[config.mk]
export PLATFORM = asap7
export DESIGN_NAME = mem_arbiter_flat
export DESIGN_NICKNAME = d
export VERILOG_FILES = /design/src/rtl/mem_arb_pkg.sv /design/src/rtl/mem_arbiter_if.sv /design/src/rtl/mem_tag_pipe.sv /design/src/rtl/mem_arbiter.sv /design/src/flat_wrapper.sv
export SDC_FILE = /design/constraint.sdc
export NUM_CORES = 1
export LEC_CHECK = 0
export BUFFER_PORTS_ARGS = -buffer_cell BUFx4_ASAP7_75t_R
export CORE_MARGIN = 1
export CORE_UTILIZATION = 40
export CORNER = BC
export CTS_CLUSTER_DIAMETER = 5
export DETAILED_ROUTE_END_ITERATION = 12
export GPL_ROUTABILITY_DRIVEN = 0
export PLACE_DENSITY = 0.9
export SLEW_MARGIN = 10
export SYNTH_ARGS = -nofsm -noshare
export SYNTH_HDL_FRONTEND = slang
export SYNTH_SLANG_ARGS = --single-unit
export TNS_END_PERCENT = 1
[constraint.sdc]
# times in ps, capacitances in fF
create_clock -name clk -period 550 [get_ports clk]
set_input_delay 110 -clock clk [delete_from_list [all_inputs] [get_ports clk]]
set_output_delay 110 -clock clk [all_outputs]
set_load 10 [all_outputs]
[src/rtl/mem_arb_pkg.sv]
// Shared types for the main-memory arbiter: arbiter states, fill ownership
// and the per-cycle read tag that travels alongside the memory pipeline.
package mem_arb_pkg;

    localparam int MEM_LAT_DEF = 4;

    typedef enum logic [2:0] {
        ST_IDLE,
        ST_IFILL,
        ST_DFILL,
        ST_DWRITE,
        ST_DRAIN
    } arb_state_t;

    typedef enum logic [1:0] {
        OWN_NONE = 2'd0,
        OWN_I    = 2'd1,
        OWN_D    = 2'd2
    } owner_t;

    typedef struct packed {
        logic   issued;
        owner_t owner;
    } tag_t;

endpackage

[src/rtl/mem_arbiter_if.sv]
// Bundle of the three requester channels plus the main-memory port.
// The arbiter uses the slave view; caches and memory drive the master view.
interface mem_arbiter_if #(
    parameter int ADDR_W = 16,
    parameter int DATA_W = 16
) ();

    logic              icache_busy;
    logic [ADDR_W-1:0] icache_addr;
    logic              icache_data_valid;
    logic              icache_grant;

    logic              dcache_busy;
    logic [ADDR_W-1:0] dcache_addr;
    logic              dcache_data_valid;
    logic              dcache_grant;

    logic              dwrite_req;
    logic [ADDR_W-1:0] dwrite_addr;
    logic [DATA_W-1:0] dwrite_data;
    logic              dwrite_ack;

    logic              mem_enable;
    logic              mem_wr;
    logic [ADDR_W-1:0] mem_addr;
    logic [DATA_W-1:0] mem_data_in;
    logic [DATA_W-1:0] mem_data_out;
    logic              mem_data_valid;
    logic [DATA_W-1:0] fill_data;

    modport slave (
        input  icache_busy, icache_addr, dcache_busy, dcache_addr,
               dwrite_req, dwrite_addr, dwrite_data, mem_data_out, mem_data_valid,
        output icache_data_valid, icache_grant, dcache_data_valid, dcache_grant,
               dwrite_ack, mem_enable, mem_wr, mem_addr, mem_data_in, fill_data
    );

    modport master (
        output icache_busy, icache_addr, dcache_busy, dcache_addr,
               dwrite_req, dwrite_addr, dwrite_data, mem_data_out, mem_data_valid,
        input  icache_data_valid, icache_grant, dcache_data_valid, dcache_grant,
               dwrite_ack, mem_enable, mem_wr, mem_addr, mem_data_in, fill_data
    );

endinterface

[src/rtl/mem_tag_pipe.sv]
// Shift pipe of {issued, owner} tags matching the memory read latency, so the
// head tag lines up with mem_data_valid; also counts reads still in flight.
module mem_tag_pipe
    import mem_arb_pkg::*;
#(
    parameter int DEPTH = MEM_LAT_DEF
) (
    input  logic clk,
    input  logic rst,
    input  tag_t push,
    output tag_t head,
    output logic empty
);

    localparam int CW = $clog2(DEPTH + 1);

    tag_t          stages [DEPTH];
    logic [CW-1:0] count;

    // Count rises on every issued push and falls as an issued tag leaves the head.
    always_ff @(posedge clk or posedge rst) begin
        if (rst) begin
            for (int i = 0; i < DEPTH; i++) begin
                stages[i] <= '0;
            end
            count <= '0;
        end else begin
            stages[0] <= push;
            for (int i = 1; i < DEPTH; i++) begin
                stages[i] <= stages[i-1];
            end
            count <= count + CW'(push.issued) - CW'(stages[DEPTH-1].issued);
        end
    end

    assign head  = stages[DEPTH-1];
    assign empty = (count == '0);

endmodule

[src/rtl/mem_arbiter.sv]
// Fixed-priority arbiter sharing one pipelined memory between the I-fill,
// D-fill and D-write-through paths, steering read valids to the fill owner.
module mem_arbiter
    import mem_arb_pkg::*;
#(
    parameter int ADDR_W  = 16,
    parameter int DATA_W  = 16,
    parameter int MEM_LAT = MEM_LAT_DEF
) (
    input  logic          clk,
    input  logic          rst,
    mem_arbiter_if.slave  bus
);

    arb_state_t state, state_next;
    tag_t       push, head;
    logic       pipe_empty;

    mem_tag_pipe #(.DEPTH(MEM_LAT)) u_tag_pipe (
        .clk   (clk),
        .rst   (rst),
        .push  (push),
        .head  (head),
        .empty (pipe_empty)
    );

    always_ff @(posedge clk or posedge rst) begin
        if (rst) begin
            state <= ST_IDLE;
        end else begin
            state <= state_next;
        end
    end

    // A fill keeps its grant until its busy drops; leftover reads are then drained.
    always_comb begin
        state_next            = state;
        push                  = '{issued: 1'b0, owner: OWN_NONE};
        bus.icache_grant      = 1'b0;
        bus.dcache_grant      = 1'b0;
        bus.dwrite_ack        = 1'b0;
        bus.mem_enable        = 1'b0;
        bus.mem_wr            = 1'b0;
        bus.mem_addr          = {ADDR_W{1'b0}};
        bus.mem_data_in       = {DATA_W{1'b0}};
        case (state)
            ST_IDLE: begin
                if (bus.dcache_busy) begin
                    state_next = ST_DFILL;
                end else if (bus.dwrite_req) begin
                    state_next = ST_DWRITE;
                end else if (bus.icache_busy) begin
                    state_next = ST_IFILL;
                end
            end
            ST_IFILL: begin
                bus.icache_grant = 1'b1;
                if (bus.icache_busy) begin
                    bus.mem_enable = 1'b1;
                    bus.mem_addr   = bus.icache_addr;
                    push           = '{issued: 1'b1, owner: OWN_I};
                end else begin
                    state_next = pipe_empty ? ST_IDLE : ST_DRAIN;
                end
            end
            ST_DFILL: begin
                bus.dcache_grant = 1'b1;
                if (bus.dcache_busy) begin
                    bus.mem_enable = 1'b1;
                    bus.mem_addr   = bus.dcache_addr;
                    push           = '{issued: 1'b1, owner: OWN_D};
                end else begin
                    state_next = pipe_empty ? ST_IDLE : ST_DRAIN;
                end
            end
            ST_DWRITE: begin
                bus.mem_enable  = 1'b1;
                bus.mem_wr      = 1'b1;
                bus.mem_addr    = bus.dwrite_addr;
                bus.mem_data_in = bus.dwrite_data;
                bus.dwrite_ack  = 1'b1;
                state_next      = ST_IDLE;
            end
            ST_DRAIN: begin
                if (pipe_empty) begin
                    state_next = ST_IDLE;
                end
            end
            default: begin
                state_next = ST_IDLE;
            end
        endcase
    end

    assign bus.icache_data_valid = bus.mem_data_valid & head.issued &
                                   (head.owner == OWN_I) & (state == ST_IFILL);
    assign bus.dcache_data_valid = bus.mem_data_valid & head.issued &
                                   (head.owner == OWN_D) & (state == ST_DFILL);
    assign bus.fill_data         = bus.mem_data_out;

endmodule

[src/flat_wrapper.sv]
// flat-port wrapper written by rule: the top's interface ports become plain ports
module mem_arbiter_flat import mem_arb_pkg::*;
#(
    parameter int ADDR_W  = 16,
    parameter int DATA_W  = 16,
    parameter int MEM_LAT = MEM_LAT_DEF
)
  (clk, rst, bus_icache_busy, bus_icache_addr, bus_dcache_busy, bus_dcache_addr, bus_dwrite_req, bus_dwrite_addr, bus_dwrite_data, bus_mem_data_out, bus_mem_data_valid, bus_icache_data_valid, bus_icache_grant, bus_dcache_data_valid, bus_dcache_grant, bus_dwrite_ack, bus_mem_enable, bus_mem_wr, bus_mem_addr, bus_mem_data_in, bus_fill_data);
  mem_arbiter_if #(.ADDR_W(ADDR_W), .DATA_W(DATA_W)) bus_i ();
  input  logic clk;
  input  logic rst;
  input wire logic [$bits(bus_i.icache_busy)-1:0] bus_icache_busy;
  input wire logic [$bits(bus_i.icache_addr)-1:0] bus_icache_addr;
  input wire logic [$bits(bus_i.dcache_busy)-1:0] bus_dcache_busy;
  input wire logic [$bits(bus_i.dcache_addr)-1:0] bus_dcache_addr;
  input wire logic [$bits(bus_i.dwrite_req)-1:0] bus_dwrite_req;
  input wire logic [$bits(bus_i.dwrite_addr)-1:0] bus_dwrite_addr;
  input wire logic [$bits(bus_i.dwrite_data)-1:0] bus_dwrite_data;
  input wire logic [$bits(bus_i.mem_data_out)-1:0] bus_mem_data_out;
  input wire logic [$bits(bus_i.mem_data_valid)-1:0] bus_mem_data_valid;
  output wire logic [$bits(bus_i.icache_data_valid)-1:0] bus_icache_data_valid;
  output wire logic [$bits(bus_i.icache_grant)-1:0] bus_icache_grant;
  output wire logic [$bits(bus_i.dcache_data_valid)-1:0] bus_dcache_data_valid;
  output wire logic [$bits(bus_i.dcache_grant)-1:0] bus_dcache_grant;
  output wire logic [$bits(bus_i.dwrite_ack)-1:0] bus_dwrite_ack;
  output wire logic [$bits(bus_i.mem_enable)-1:0] bus_mem_enable;
  output wire logic [$bits(bus_i.mem_wr)-1:0] bus_mem_wr;
  output wire logic [$bits(bus_i.mem_addr)-1:0] bus_mem_addr;
  output wire logic [$bits(bus_i.mem_data_in)-1:0] bus_mem_data_in;
  output wire logic [$bits(bus_i.fill_data)-1:0] bus_fill_data;
  assign bus_i.icache_busy = bus_icache_busy;
  assign bus_i.icache_addr = bus_icache_addr;
  assign bus_i.dcache_busy = bus_dcache_busy;
  assign bus_i.dcache_addr = bus_dcache_addr;
  assign bus_i.dwrite_req = bus_dwrite_req;
  assign bus_i.dwrite_addr = bus_dwrite_addr;
  assign bus_i.dwrite_data = bus_dwrite_data;
  assign bus_i.mem_data_out = bus_mem_data_out;
  assign bus_i.mem_data_valid = bus_mem_data_valid;
  assign bus_icache_data_valid = bus_i.icache_data_valid;
  assign bus_icache_grant = bus_i.icache_grant;
  assign bus_dcache_data_valid = bus_i.dcache_data_valid;
  assign bus_dcache_grant = bus_i.dcache_grant;
  assign bus_dwrite_ack = bus_i.dwrite_ack;
  assign bus_mem_enable = bus_i.mem_enable;
  assign bus_mem_wr = bus_i.mem_wr;
  assign bus_mem_addr = bus_i.mem_addr;
  assign bus_mem_data_in = bus_i.mem_data_in;
  assign bus_fill_data = bus_i.fill_data;
  mem_arbiter #(.ADDR_W(ADDR_W), .DATA_W(DATA_W), .MEM_LAT(MEM_LAT)) u_core (.clk(clk), .rst(rst), .bus(bus_i));
endmodule
==> results of run 1 <==
-- layer usage --
layer | vias up | share of wire
M1 | 605 | -
M2 | 768 | 0.31
M3 | 159 | 0.41
M4 | 80 | 0.18
M5 | 10 | 0.098
M6 | 0 | 0.0041
M7 | - | 0
-- final cells by class --
| class | instances | area, sq um | area share |
|---|---|---|---|
| Multi-Input combinational cell | 60 | 7.38 | 0.257 |
| Tap cell | 48 | 1.40 | 0.0488 |
| Timing Repair Buffer | 108 | 11.0 | 0.384 |
| Tie cell | 18 | 0.787 | 0.0275 |
| Clock buffer | 4 | 0.394 | 0.0137 |
| Inverter | 19 | 0.875 | 0.0305 |
| Sequential cell | 18 | 6.82 | 0.238 |
-- cell usage in the layout, fill, tap and decap left out --
cell type and instances:
AO22x1_ASAP7_75t_R 1, AO222x2_ASAP7_75t_R 16, INVx4_ASAP7_75t_R 1, OR4x1_ASAP7_75t_R 1
BUFx8_ASAP7_75t_R 1, BUFx4_ASAP7_75t_R 108, AO21x1_ASAP7_75t_R 2, OR3x1_ASAP7_75t_R 1
TIEHIx1_ASAP7_75t_R 18, XOR2x2_ASAP7_75t_R 1, XNOR2x1_ASAP7_75t_R 2, OA21x2_ASAP7_75t_R 1
AND5x1_ASAP7_75t_R 2, NOR2x2_ASAP7_75t_R 1, AO32x1_ASAP7_75t_R 1, AND4x2_ASAP7_75t_R 2
AND3x1_ASAP7_75t_R 6, DFFASRHQNx1_ASAP7_75t_R 18, XNOR2x2_ASAP7_75t_R 2, AND4x1_ASAP7_75t_R 1
AOI21x1_ASAP7_75t_R 1, OR3x2_ASAP7_75t_R 1, AND2x2_ASAP7_75t_R 17, BUFx2_ASAP7_75t_R 3
INVx1_ASAP7_75t_R 18, NAND2x1_ASAP7_75t_R 1
-- power by group through the flow --
stage	Sequential, mW	Clock [mW]	Combinational (mW)
after detailed placement	0.0298	0	0.0203
after floorplan	0.0298	0	0.0130
after global routing	0.0288	0.0318	0.0210
after CTS	0.0289	0.0306	0.0203
final	0.0289	0.0305	0.0203
after global placement	0.0298	0	0.0200
-- sequential cells by signal (all words and copies together), names as in the netlist --
name	flops
u_core.u_tag_pipe.stages	9
u_core.state	3
u_core.u_tag_pipe.count	3
u_core.u_tag_pipe.head	3
-- cells by family after synthesis --
| kind of cell | Yosys count | synth area share |
|---|---|---|
| buffers and inverters | 45 | 0.180 |
| and+or+nand+nor | 33 | 0.179 |
| AOI/OAI and AO/OA | 22 | 0.198 |
| DFF | 18 | 0.393 |
| xor gates and xnor gates | 5 | 0.0479 |
| other | 1 | 0.00252 |
-- cells in the mapped netlist, drive strengths merged, types with 2 or more instances --
| master | instances |
|---|---|
| BUF | 26 |
| OR3 | 2 |
| AND5 | 2 |
| AND2 | 17 |
| AO222 | 16 |
| INV | 19 |
| AO21 | 2 |
| DFFASRHQN | 18 |
| AND4 | 3 |
| XNOR2 | 4 |
| AND3 | 6 |
-- metrics by stage --
step | setup WS (ps) | instance area (sq um)
final | 169 | 28.7
after global placement | 204 | 28.3
after detailed placement | 204 | 28.3
after CTS | 174 | 28.7
after floorplan | 229 | 18.1
after global routing | 160 | 28.7
-- final timing paths --
kind / slack [ps] / end / from
max reg2reg: 336 / u_core.u_tag_pipe.count[2]$_DFF_PP0_ / u_core.state[1]$_DFFE_PP0P_
min in group asynchronous: 102 / u_core.u_tag_pipe.stages[10]$_DFF_PP0_ / rst
min: 28 / u_core.u_tag_pipe.stages[4]$_DFF_PP0_ / u_core.u_tag_pipe.stages[7]$_DFF_PP0_
max in group asynchronous: 428 / u_core.u_tag_pipe.stages[4]$_DFF_PP0_ / rst
max: 169 / bus_mem_addr[15] / u_core.state[1]$_DFFE_PP0P_
min reg2reg: 28 / u_core.u_tag_pipe.stages[4]$_DFF_PP0_ / u_core.u_tag_pipe.stages[7]$_DFF_PP0_
==> results.cfg, run 1 <==
[worst_setup_path]
critical_path.cell_chain = INVx1 > AND3x1 > AO222x2 > BUFx4
worstPathRequired_ps = 440
path_depth = 4
worstSetupStartpointType = register
cp.buffers_inverters = 2
kind_of_end_point_of_the_critical_path = output port
timing.critical_path.slowest_cell_delay_ps = 81
critPathSlowestCell = AND3x1_ASAP7_75t_R
rr_worst_depth = 5
crit_family = simple AND/OR/NAND/NOR gates
critPathMaxFanout = 35
cp_data_arrival_time_ps = 271
worst_setup_path_type = reg -> out

[final_layout]
utilization = 0.677
area.growth.synth_to_final_pct = 65.2
nFillCells = 217
layout-drive-gt1-share = 0.678
fin_nets = 314
finished_layout_cells = 275
num_antenna_cells = 0

[clock_tree]
ctsHoldBuffers = 0
worstSkewPairLatency_ps = 33
cts.root.buffer_cell = BUFx2_ASAP7_75t_R
numClockSinks = 18
tritoncts = built
register_clock_pin_slew_on_the_reported_worst_setup_and_hold_paths_ps = 22
post-cts-setup-buffer-count = 0
post_cts_resize_count = 0
cts_buffers = 3
clock_path_buffers = 2
cts-htree-levels = 1

[timing]
finalWorstPathRequiredPeriod_ps = 381
holdWs_ps = 28.5
final.period_utilization = 0.693
finalClockSkew_ps = 2.60
tns_ps = 0
rsz_0062_raised_after_global_routing = no
worstMarginPinSlew_ps = 162
report.final.setup_viol = 0
timing.final.max_slew_violations = 0
max_freq_mhz = 2620
hold_viol = 0
timing.slew.headroom = 0.495

[grt]
grt_busiest_layer = M2
largest_net_degree_at_the_start_of_global_routing = 36
globalRouteOverflowTotal = 0
vias_in_the_first_global_route = 1619
grt_util_m2 = 0.149
grt.m3_usage = 0.132
grt.m4_usage = 0.0680
grt_pass1_wl_um = 763
track_usage = 0.0801

[placement]
dp.cells = 271
post-dp-hpwl_um = 412
port_buffers = 108

[synth]
synth_cells = 124
synth_largest_area_cell = DFFASRHQNx1_ASAP7_75t_R
synth_cell_types = 27
async_flop_share = 1.00
synth_seq_area_share = 0.393
ys_seq_elements = 18
mappedNetlistArea_sq_um = 17.4
ys_warn_count = 1
syn_area_per_cell_sq_um = 0.140
ys_dominant_reg_cell = DFFASRHQNx1_ASAP7_75t_R
synth.area.top_cells = DFFASRHQNx1_ASAP7_75t_R (39%), AO222x2_ASAP7_75t_R (16%), AND2x2_ASAP7_75t_R (8.6%), BUFx2_ASAP7_75t_R (8.4%), INVx1_ASAP7_75t_R (4.5%)
synth.top_cell.area_share = 0.393

[die]
floorplan.initialDensity = 0.410
floorplan.core_area_sq_um = 42.3
chipWidth_um = 8.59
rows = 24
design.die.area_sq_um = 73.8
fp.dieH_um = 8.59
floorplan.io_pins = 141

[power]
irDropWorstVdd_mv = 0.776
swShare = 0.251
cellInternalPower_mw = 0.0596
leakage_nw = 18.6
clkPwrFrac = 0.382
power.share.sequential = 0.362
power_mw = 0.0796
cellPowerDensity_nw_per_um2 = 2780
logic_pwr_share = 0.255
switchingPower_mw = 0.0200

[route]
m4RoutedLength_um = 90
avgRoutedWirePerCell_um = 1.79
detail_routed_via_count_per_cell = 5.90
drc = 0
detailedRoute.firstPassIterationCount = 4
m2Wirelength_um = 150
drtIter0Drc = 19
detail_route.wirelength_um = 491
routed-via-count = 1622
m3_wirelength_um = 200
detail-route-antenna-nets = 0

[job]
drv_cap = 0

[status]
result_of_the_run = finished clean

[worst_hold_path]
hold-path-cell-count = 1
hold_path.class = reg -> reg
Note: power is estimated with default switching activity, not from simulation.
==> run 2, diff against run 1 <==
--- a/config.mk
+++ b/config.mk
@@ -7,12 +7,12 @@
 export LEC_CHECK = 0
 export BUFFER_PORTS_ARGS = -buffer_cell BUFx4_ASAP7_75t_R
 export CORE_MARGIN = 1
-export CORE_UTILIZATION = 40
+export CORE_UTILIZATION = 34
 export CORNER = BC
 export CTS_CLUSTER_DIAMETER = 5
 export DETAILED_ROUTE_END_ITERATION = 12
 export GPL_ROUTABILITY_DRIVEN = 0
-export PLACE_DENSITY = 0.9
+export PLACE_DENSITY = 0.82
 export SLEW_MARGIN = 10
 export SYNTH_ARGS = -nofsm -noshare
 export SYNTH_HDL_FRONTEND = slang
==> constraint.sdc (replaced) <==
# times in ps, capacitances in fF
create_clock -name clk -period 350 [get_ports clk]
set_input_delay 70 -clock clk [delete_from_list [all_inputs] [get_ports clk]]
set_output_delay 70 -clock clk [all_outputs]
set_load 10 [all_outputs]
==> run 2 against run 1 <==
Flip-flop and latch count did not move. Clock skew fell by 0.30 ps. Final cell count grew 1.8%. Critical endpoint is now bus_mem_addr[5]. Largest cell class unchanged. Largest power group unchanged. Highest routed layer unchanged.
==> results.cfg, run 2 (synthesized netlist as in run 1, its figures left out) <==
[status]
result_of_the_run = finished clean

[clock_tree]
ctsHoldBuffers = 0
cts.root.buffer_cell = BUFx2_ASAP7_75t_R
clock_path_buffers = 2
tritoncts = built
cts-htree-levels = 1
cts_buffers = 3
numClockSinks = 18
register_clock_pin_slew_on_the_reported_worst_setup_and_hold_paths_ps = 21
post_cts_resize_count = 0
worstSkewPairLatency_ps = 32
post-cts-setup-buffer-count = 0

[grt]
largest_net_degree_at_the_start_of_global_routing = 36
track_usage = 0.0671
grt_util_m2 = 0.127
grt.m3_usage = 0.108
globalRouteOverflowTotal = 0
vias_in_the_first_global_route = 1650
grt.m4_usage = 0.0584
grt_pass1_wl_um = 741
grt_busiest_layer = M2

[timing]
hold_viol = 0
timing.slew.headroom = 0.664
finalClockSkew_ps = 2.31
tns_ps = 0
finalWorstPathRequiredPeriod_ps = 297
worstMarginPinSlew_ps = 108
final.period_utilization = 0.850
max_freq_mhz = 3360
report.final.setup_viol = 0
rsz_0062_raised_after_global_routing = no
final_worst_setup_slack_ps = 52.6
timing.final.max_slew_violations = 0

[power]
power.share.sequential = 0.365
switchingPower_mw = 0.0307
leakage_nw = 18.7
swShare = 0.247
logic_pwr_share = 0.256
irDropWorstVdd_mv = 2.02
cellPowerDensity_nw_per_um2 = 4300
clkPwrFrac = 0.379
cellInternalPower_mw = 0.0936

[worst_setup_path]
worstSetupStartpointType = register
r2r_setup_slack_ps = 138
worstPathRequired_ps = 280
worst_setup_path_type = reg -> out
critical_path.cell_chain = INVx1 > AND3x1 > BUFx3 > AO222x2 > BUFx4
critPathSlowestCell = DFFASRHQNx1_ASAP7_75t_R
cp_data_arrival_time_ps = 227
timing.critical_path.slowest_cell_delay_ps = 57
kind_of_end_point_of_the_critical_path = output port
crit_family = buffers and inverters
cp.buffers_inverters = 3
critPathMaxFanout = 35

[route]
drtIter0Drc = 25
routed-via-count = 1607
detail_routed_via_count_per_cell = 5.74
m3_wirelength_um = 188
drc = 0
detail_route.wirelength_um = 468
m2Wirelength_um = 141
detailedRoute.firstPassIterationCount = 4
m4RoutedLength_um = 83
detail-route-antenna-nets = 0
avgRoutedWirePerCell_um = 1.67

[die]
fp.dieH_um = 9.15
chipWidth_um = 9.15
floorplan.io_pins = 141
design.die.area_sq_um = 83.6
rows = 26
floorplan.core_area_sq_um = 49.7
floorplan.initialDensity = 0.350

[final_layout]
num_antenna_cells = 0
stdcell_area_sq_um = 28.9
final_common_cell = BUFx4_ASAP7_75t_R
largest_register_ff_count = 9
registers.top_by_ff_count = u_core.u_tag_pipe.stages
most-common-layout-cells = BUFx4_ASAP7_75t_R (108), INVx1_ASAP7_75t_R (18), DFFASRHQNx1_ASAP7_75t_R (18), TIEHIx1_ASAP7_75t_R (18), AND2x2_ASAP7_75t_R (17)
area.growth.synth_to_final_pct = 66.3
layout-drive-gt1-share = 0.680
fin_nets = 315

[job]
drv_cap = 0

[placement]
placedInstanceArea_sq_um = 28.5
post-dp-hpwl_um = 406
port_buffers = 108
dp_slack_ps = 84.3

[worst_hold_path]
hold_path.class = reg -> reg
-- run 2: through the flow --
| step | cells | total power [mW] | utilization | hold slack (ps) |
|---|---|---|---|---|
| 2_1_floorplan | 141 | 0.0674 | - | 30.8 |
| 5_1_grt | 280 | 0.128 | 0.582 | 30.2 |
| 4_1_cts | 280 | 0.125 | 0.582 | 29.8 |
| 6_report | 280 | 0.124 | 0.582 | 29.5 |
| 3_5_place_dp | 276 | 0.0787 | 0.574 | 31.1 |
| 3_3_place_gp | 276 | 0.0784 | 0.574 | 31.0 |
-- run 2: final cells by class --
cell class / count / area, sq um
Multi-Input combinational cell: 60 / 7.38
Tie cell: 18 / 0.787
Timing Repair Buffer: 109 / 11.1
Inverter: 19 / 0.875
Fill cell: 278 / 20.8
Sequential cell: 18 / 6.82
Clock buffer: 4 / 0.394
Tap cell: 52 / 1.52
-- run 2: worst register-to-register path, stage by stage, from the launching register on --
cell	delay [ps]
DFFASRHQNx1_ASAP7_75t_R	57
INVx1_ASAP7_75t_R	21
AND4x2_ASAP7_75t_R	52
OA21x2_ASAP7_75t_R	32
AO32x1_ASAP7_75t_R	21
XNOR2x1_ASAP7_75t_R	17
-- run 2: layer usage --
layer / up-vias / part of all wire
M3: 151 / 0.40
M4: 87 / 0.18
M1: 607 / -
M6: 0 / 0.0021
M2: 754 / 0.30
M5: 8 / 0.11
M7: - / 0
-- run 2: path summary, 6_finish.rpt --
kind | from | endpoint | cells past startpoint
setup reg to reg | u_core.state[1]$_DFFE_PP0P_ | u_core.u_tag_pipe.count[2]$_DFF_PP0_ | 5
max in group asynchronous | rst | u_core.u_tag_pipe.count[1]$_DFF_PP0_ | 2
setup / recovery | u_core.state[1]$_DFFE_PP0P_ | bus_mem_addr[5] | 5
min in group asynchronous | rst | u_core.u_tag_pipe.stages[11]$_DFF_PP0_ | 2
hold / removal | u_core.u_tag_pipe.stages[7]$_DFF_PP0_ | u_core.u_tag_pipe.stages[4]$_DFF_PP0_ | 1
hold reg to reg | u_core.u_tag_pipe.stages[7]$_DFF_PP0_ | u_core.u_tag_pipe.stages[4]$_DFF_PP0_ | 1
-- run 2: power by group through the flow --
stage / registers (mW) / logic, mW / clock network (mW)
6_report: 0.0453 / 0.0318 / 0.0472
5_1_grt: 0.0453 / 0.0328 / 0.0501
4_1_cts: 0.0453 / 0.0318 / 0.0480
3_5_place_dp: 0.0469 / 0.0318 / 0
3_3_place_gp: 0.0469 / 0.0315 / 0
2_1_floorplan: 0.0469 / 0.0205 / 0
==> run 3, diff against run 2 <==
--- a/config.mk
+++ b/config.mk
@@ -5,14 +5,15 @@
 export SDC_FILE = /design/constraint.sdc
 export NUM_CORES = 1
 export LEC_CHECK = 0
+export ABC_AREA = 1
 export BUFFER_PORTS_ARGS = -buffer_cell BUFx4_ASAP7_75t_R
 export CORE_MARGIN = 1
-export CORE_UTILIZATION = 34
+export CORE_UTILIZATION = 36
 export CORNER = BC
 export CTS_CLUSTER_DIAMETER = 5
 export DETAILED_ROUTE_END_ITERATION = 12
 export GPL_ROUTABILITY_DRIVEN = 0
-export PLACE_DENSITY = 0.82
+export PLACE_DENSITY = 0.83
 export SLEW_MARGIN = 10
 export SYNTH_ARGS = -nofsm -noshare
 export SYNTH_HDL_FRONTEND = slang
==> constraint.sdc (replaced) <==
# times in ps, capacitances in fF
create_clock -name clk -period 260 [get_ports clk]
set_input_delay 52 -clock clk [delete_from_list [all_inputs] [get_ports clk]]
set_output_delay 52 -clock clk [all_outputs]
set_load 10 [all_outputs]
==> run 3 against run 2 <==
Synthesized cell count rose by 25%. Combinational power rose to 21 times the previous value. Register-to-register slack worse by 75 ps.
==> results.cfg, run 3 <==
[die]
chipWidth_um = 9.36
rows = 26
floorplan.initialDensity = 0.381
fp.dieH_um = 9.36
design.die.area_sq_um = 87.5
floorplan.io_pins = 141
floorplan.core_area_sq_um = 51.2

[final_layout]
registers.top_by_ff_count = u_core.u_tag_pipe.stages
most-common-layout-cells = BUFx4_ASAP7_75t_R (92), AO21x1_ASAP7_75t_R (19), INVx1_ASAP7_75t_R (18), DFFASRHQNx1_ASAP7_75t_R (18), TIEHIx1_ASAP7_75t_R (18)
nFillCells = 266
fin_nets = 356
largest_register_ff_count = 9
area.growth.synth_to_final_pct = 68.0
stdcell_area_sq_um = 32.7
layout-drive-gt1-share = 0.528
final_common_cell = BUFx4_ASAP7_75t_R
num_antenna_cells = 0

[route]
detail_route.wirelength_um = 566
avgRoutedWirePerCell_um = 1.76
detail_routed_via_count_per_cell = 5.98
drc = 0
detail-route-antenna-nets = 0
detailedRoute.firstPassIterationCount = 4
drtIter0Drc = 57
routed-via-count = 1918

[synth]
synth_largest_area_cell = DFFASRHQNx1_ASAP7_75t_R
ys_seq_elements = 18
ys_warn_count = 1
async_flop_share = 1.00
synth_cell_types = 27
mappedNetlistArea_sq_um = 19.5
ys_dominant_reg_cell = DFFASRHQNx1_ASAP7_75t_R
syn_area_per_cell_sq_um = 0.126
synth_seq_area_share = 0.350
synth.area.top_cells = DFFASRHQNx1_ASAP7_75t_R (35%), AO32x1_ASAP7_75t_R (9.6%), AO21x1_ASAP7_75t_R (8.5%), BUFx2_ASAP7_75t_R (7.9%), AND3x1_ASAP7_75t_R (7.6%)
post-synth-top-count-cell = BUFx2_ASAP7_75t_R
synth.top_cell.area_share = 0.350
ys_top_cells_by_count = BUFx2_ASAP7_75t_R (21), AO21x1_ASAP7_75t_R (19), DFFASRHQNx1_ASAP7_75t_R (18), INVx1_ASAP7_75t_R (18), AND3x1_ASAP7_75t_R (17)
synth_cells = 155

[timing]
timing.final.max_slew_violations = 0
max_freq_mhz = 3940
finalClockSkew_ps = 3.57
timing.slew.headroom = 0.649
worstMarginPinSlew_ps = 112
final.period_utilization = 0.977
finalWorstPathRequiredPeriod_ps = 254
tns_ps = 0
rsz_0062_raised_after_global_routing = yes
final_worst_setup_slack_ps = 6.11
hold_viol = 0
report.final.setup_viol = 0

[worst_setup_path]
endpoint = bus_mem_addr[0]
critical_path.startpoint = u_core.state[0]$_DFFE_PP0P_
worst_setup_path_type = reg -> out
reg2reg_to = u_core.state[0]$_DFFE_PP0P_
worstPathRequired_ps = 208
rr_worst_depth = 7
worstSetupStartpointType = register
reg2reg_from = u_core.state[0]$_DFFE_PP0P_
r2r_setup_slack_ps = 63
kind_of_end_point_of_the_critical_path = output port
cp_data_arrival_time_ps = 202
critPathMaxFanout = 9

[clock_tree]
cts_buffers = 3
numClockSinks = 18
worstSkewPairLatency_ps = 34
register_clock_pin_slew_on_the_reported_worst_setup_and_hold_paths_ps = 25
cts.root.buffer_cell = BUFx2_ASAP7_75t_R
tritoncts = built
clock_path_buffers = 2
cts-htree-levels = 1

[power]
irDropWorstVdd_mv = 5.80
cellPowerDensity_nw_per_um2 = 28000
leakage_nw = 20.5
power_mw = 0.916

[placement]
dp_slack_ps = 26.9
port_buffers = 108
placedInstanceArea_sq_um = 31.3
post-dp-hpwl_um = 454

[grt]
grt_pass1_wl_um = 868
globalRouteOverflowTotal = 0
vias_in_the_first_global_route = 1937
track_usage = 0.0778
largest_net_degree_at_the_start_of_global_routing = 20

[worst_hold_path]
hold_path.class = reg -> reg

[job]
drv_cap = 0

[status]
result_of_the_run = finished clean
## run 3: how the worst min path moves through the flow
stage                                      startpoint                                     to  slack, ps  cells after the start
2_1_floorplan   u_core.u_tag_pipe.stages[3]$_DFF_PP0_    u_core.u_tag_pipe.head[0]$_DFF_PP0_         31                      1
3_3_place_gp    u_core.u_tag_pipe.stages[6]$_DFF_PP0_  u_core.u_tag_pipe.stages[3]$_DFF_PP0_         31                      1
3_5_place_dp   u_core.u_tag_pipe.stages[11]$_DFF_PP0_  u_core.u_tag_pipe.stages[8]$_DFF_PP0_         31                      1
4_1_cts         u_core.u_tag_pipe.stages[8]$_DFF_PP0_  u_core.u_tag_pipe.stages[5]$_DFF_PP0_         29                      1
5_1_grt         u_core.u_tag_pipe.stages[8]$_DFF_PP0_  u_core.u_tag_pipe.stages[5]$_DFF_PP0_         29                      1
6_report        u_core.u_tag_pipe.stages[8]$_DFF_PP0_  u_core.u_tag_pipe.stages[5]$_DFF_PP0_         28                      1
## run 3: cells by family (layout without fill, tap and decap cells)
group | Yosys count | count (layout) | synth area share
flip-flops | 18 | 18 | 0.350
other | 1 | 18 | 0.00225
AND/OR/NAND/NOR | 45 | 46 | 0.258
AO/OA/AOI/OAI | 37 | 37 | 0.192
XOR/XNOR | 4 | 4 | 0.0344
buffers and inverters | 50 | 146 | 0.162
## run 3: critical path, stage by stage (launching register included)
cell and delay, ps:
DFFASRHQNx1_ASAP7_75t_R 58, BUFx3_ASAP7_75t_R 20, INVx3_ASAP7_75t_R 6, AND3x4_ASAP7_75t_R 20, AO32x1_ASAP7_75t_R 23, AO21x1_ASAP7_75t_R 18
BUFx4f_ASAP7_75t_R 19
## run 3: per-layer routing
metal  up-vias  wire length [um]  part of all wire  global-route usage
M1         727                 -                 -                   -
M5           8                35             0.062              0.0338
M3         172               240              0.42               0.138
M6           0                 1            0.0018             0.00301
M7           -                 0                 0                   0
M4          65               121              0.21              0.0774
M2         946               165              0.29               0.137
## run 3: cell type report
class / count / area [sq um] / share of cell area
multi-input cells: 87 / 9.77 / 0.299
well taps: 52 / 1.52 / 0.0463
flip-flops and latches: 18 / 6.82 / 0.209
repair buffers: 117 / 12.2 / 0.373
clock buffers: 4 / 0.394 / 0.0120
tie cells: 18 / 0.787 / 0.0241
inverters: 25 / 1.24 / 0.0379
## run 3: report_power, final
part	internal, mW	switching [mW]	total [mW]
Combinational	0.276	0.405	0.682
Clock	0.0330	0.0340	0.0670
Sequential	0.139	0.0283	0.168
## run 3: through the flow
stage | hold WS [ps] | std cells | util
2_1_floorplan | 30.8 | 172 | -
3_3_place_gp | 30.9 | 312 | 0.611
3_5_place_dp | 31.4 | 312 | 0.611
4_1_cts | 28.8 | 319 | 0.627
5_1_grt | 29.5 | 321 | 0.639
6_report | 28.1 | 321 | 0.639
## run 3: repair_timing
item	4_1_cts	5_1_grt
hold buffers	0	0
hold endpoints to repair	0	0
gates resized for setup	3	20
setup buffers	3	1
pin swaps	0	1
setup endpoints to repair	17	21
cloned	0	1
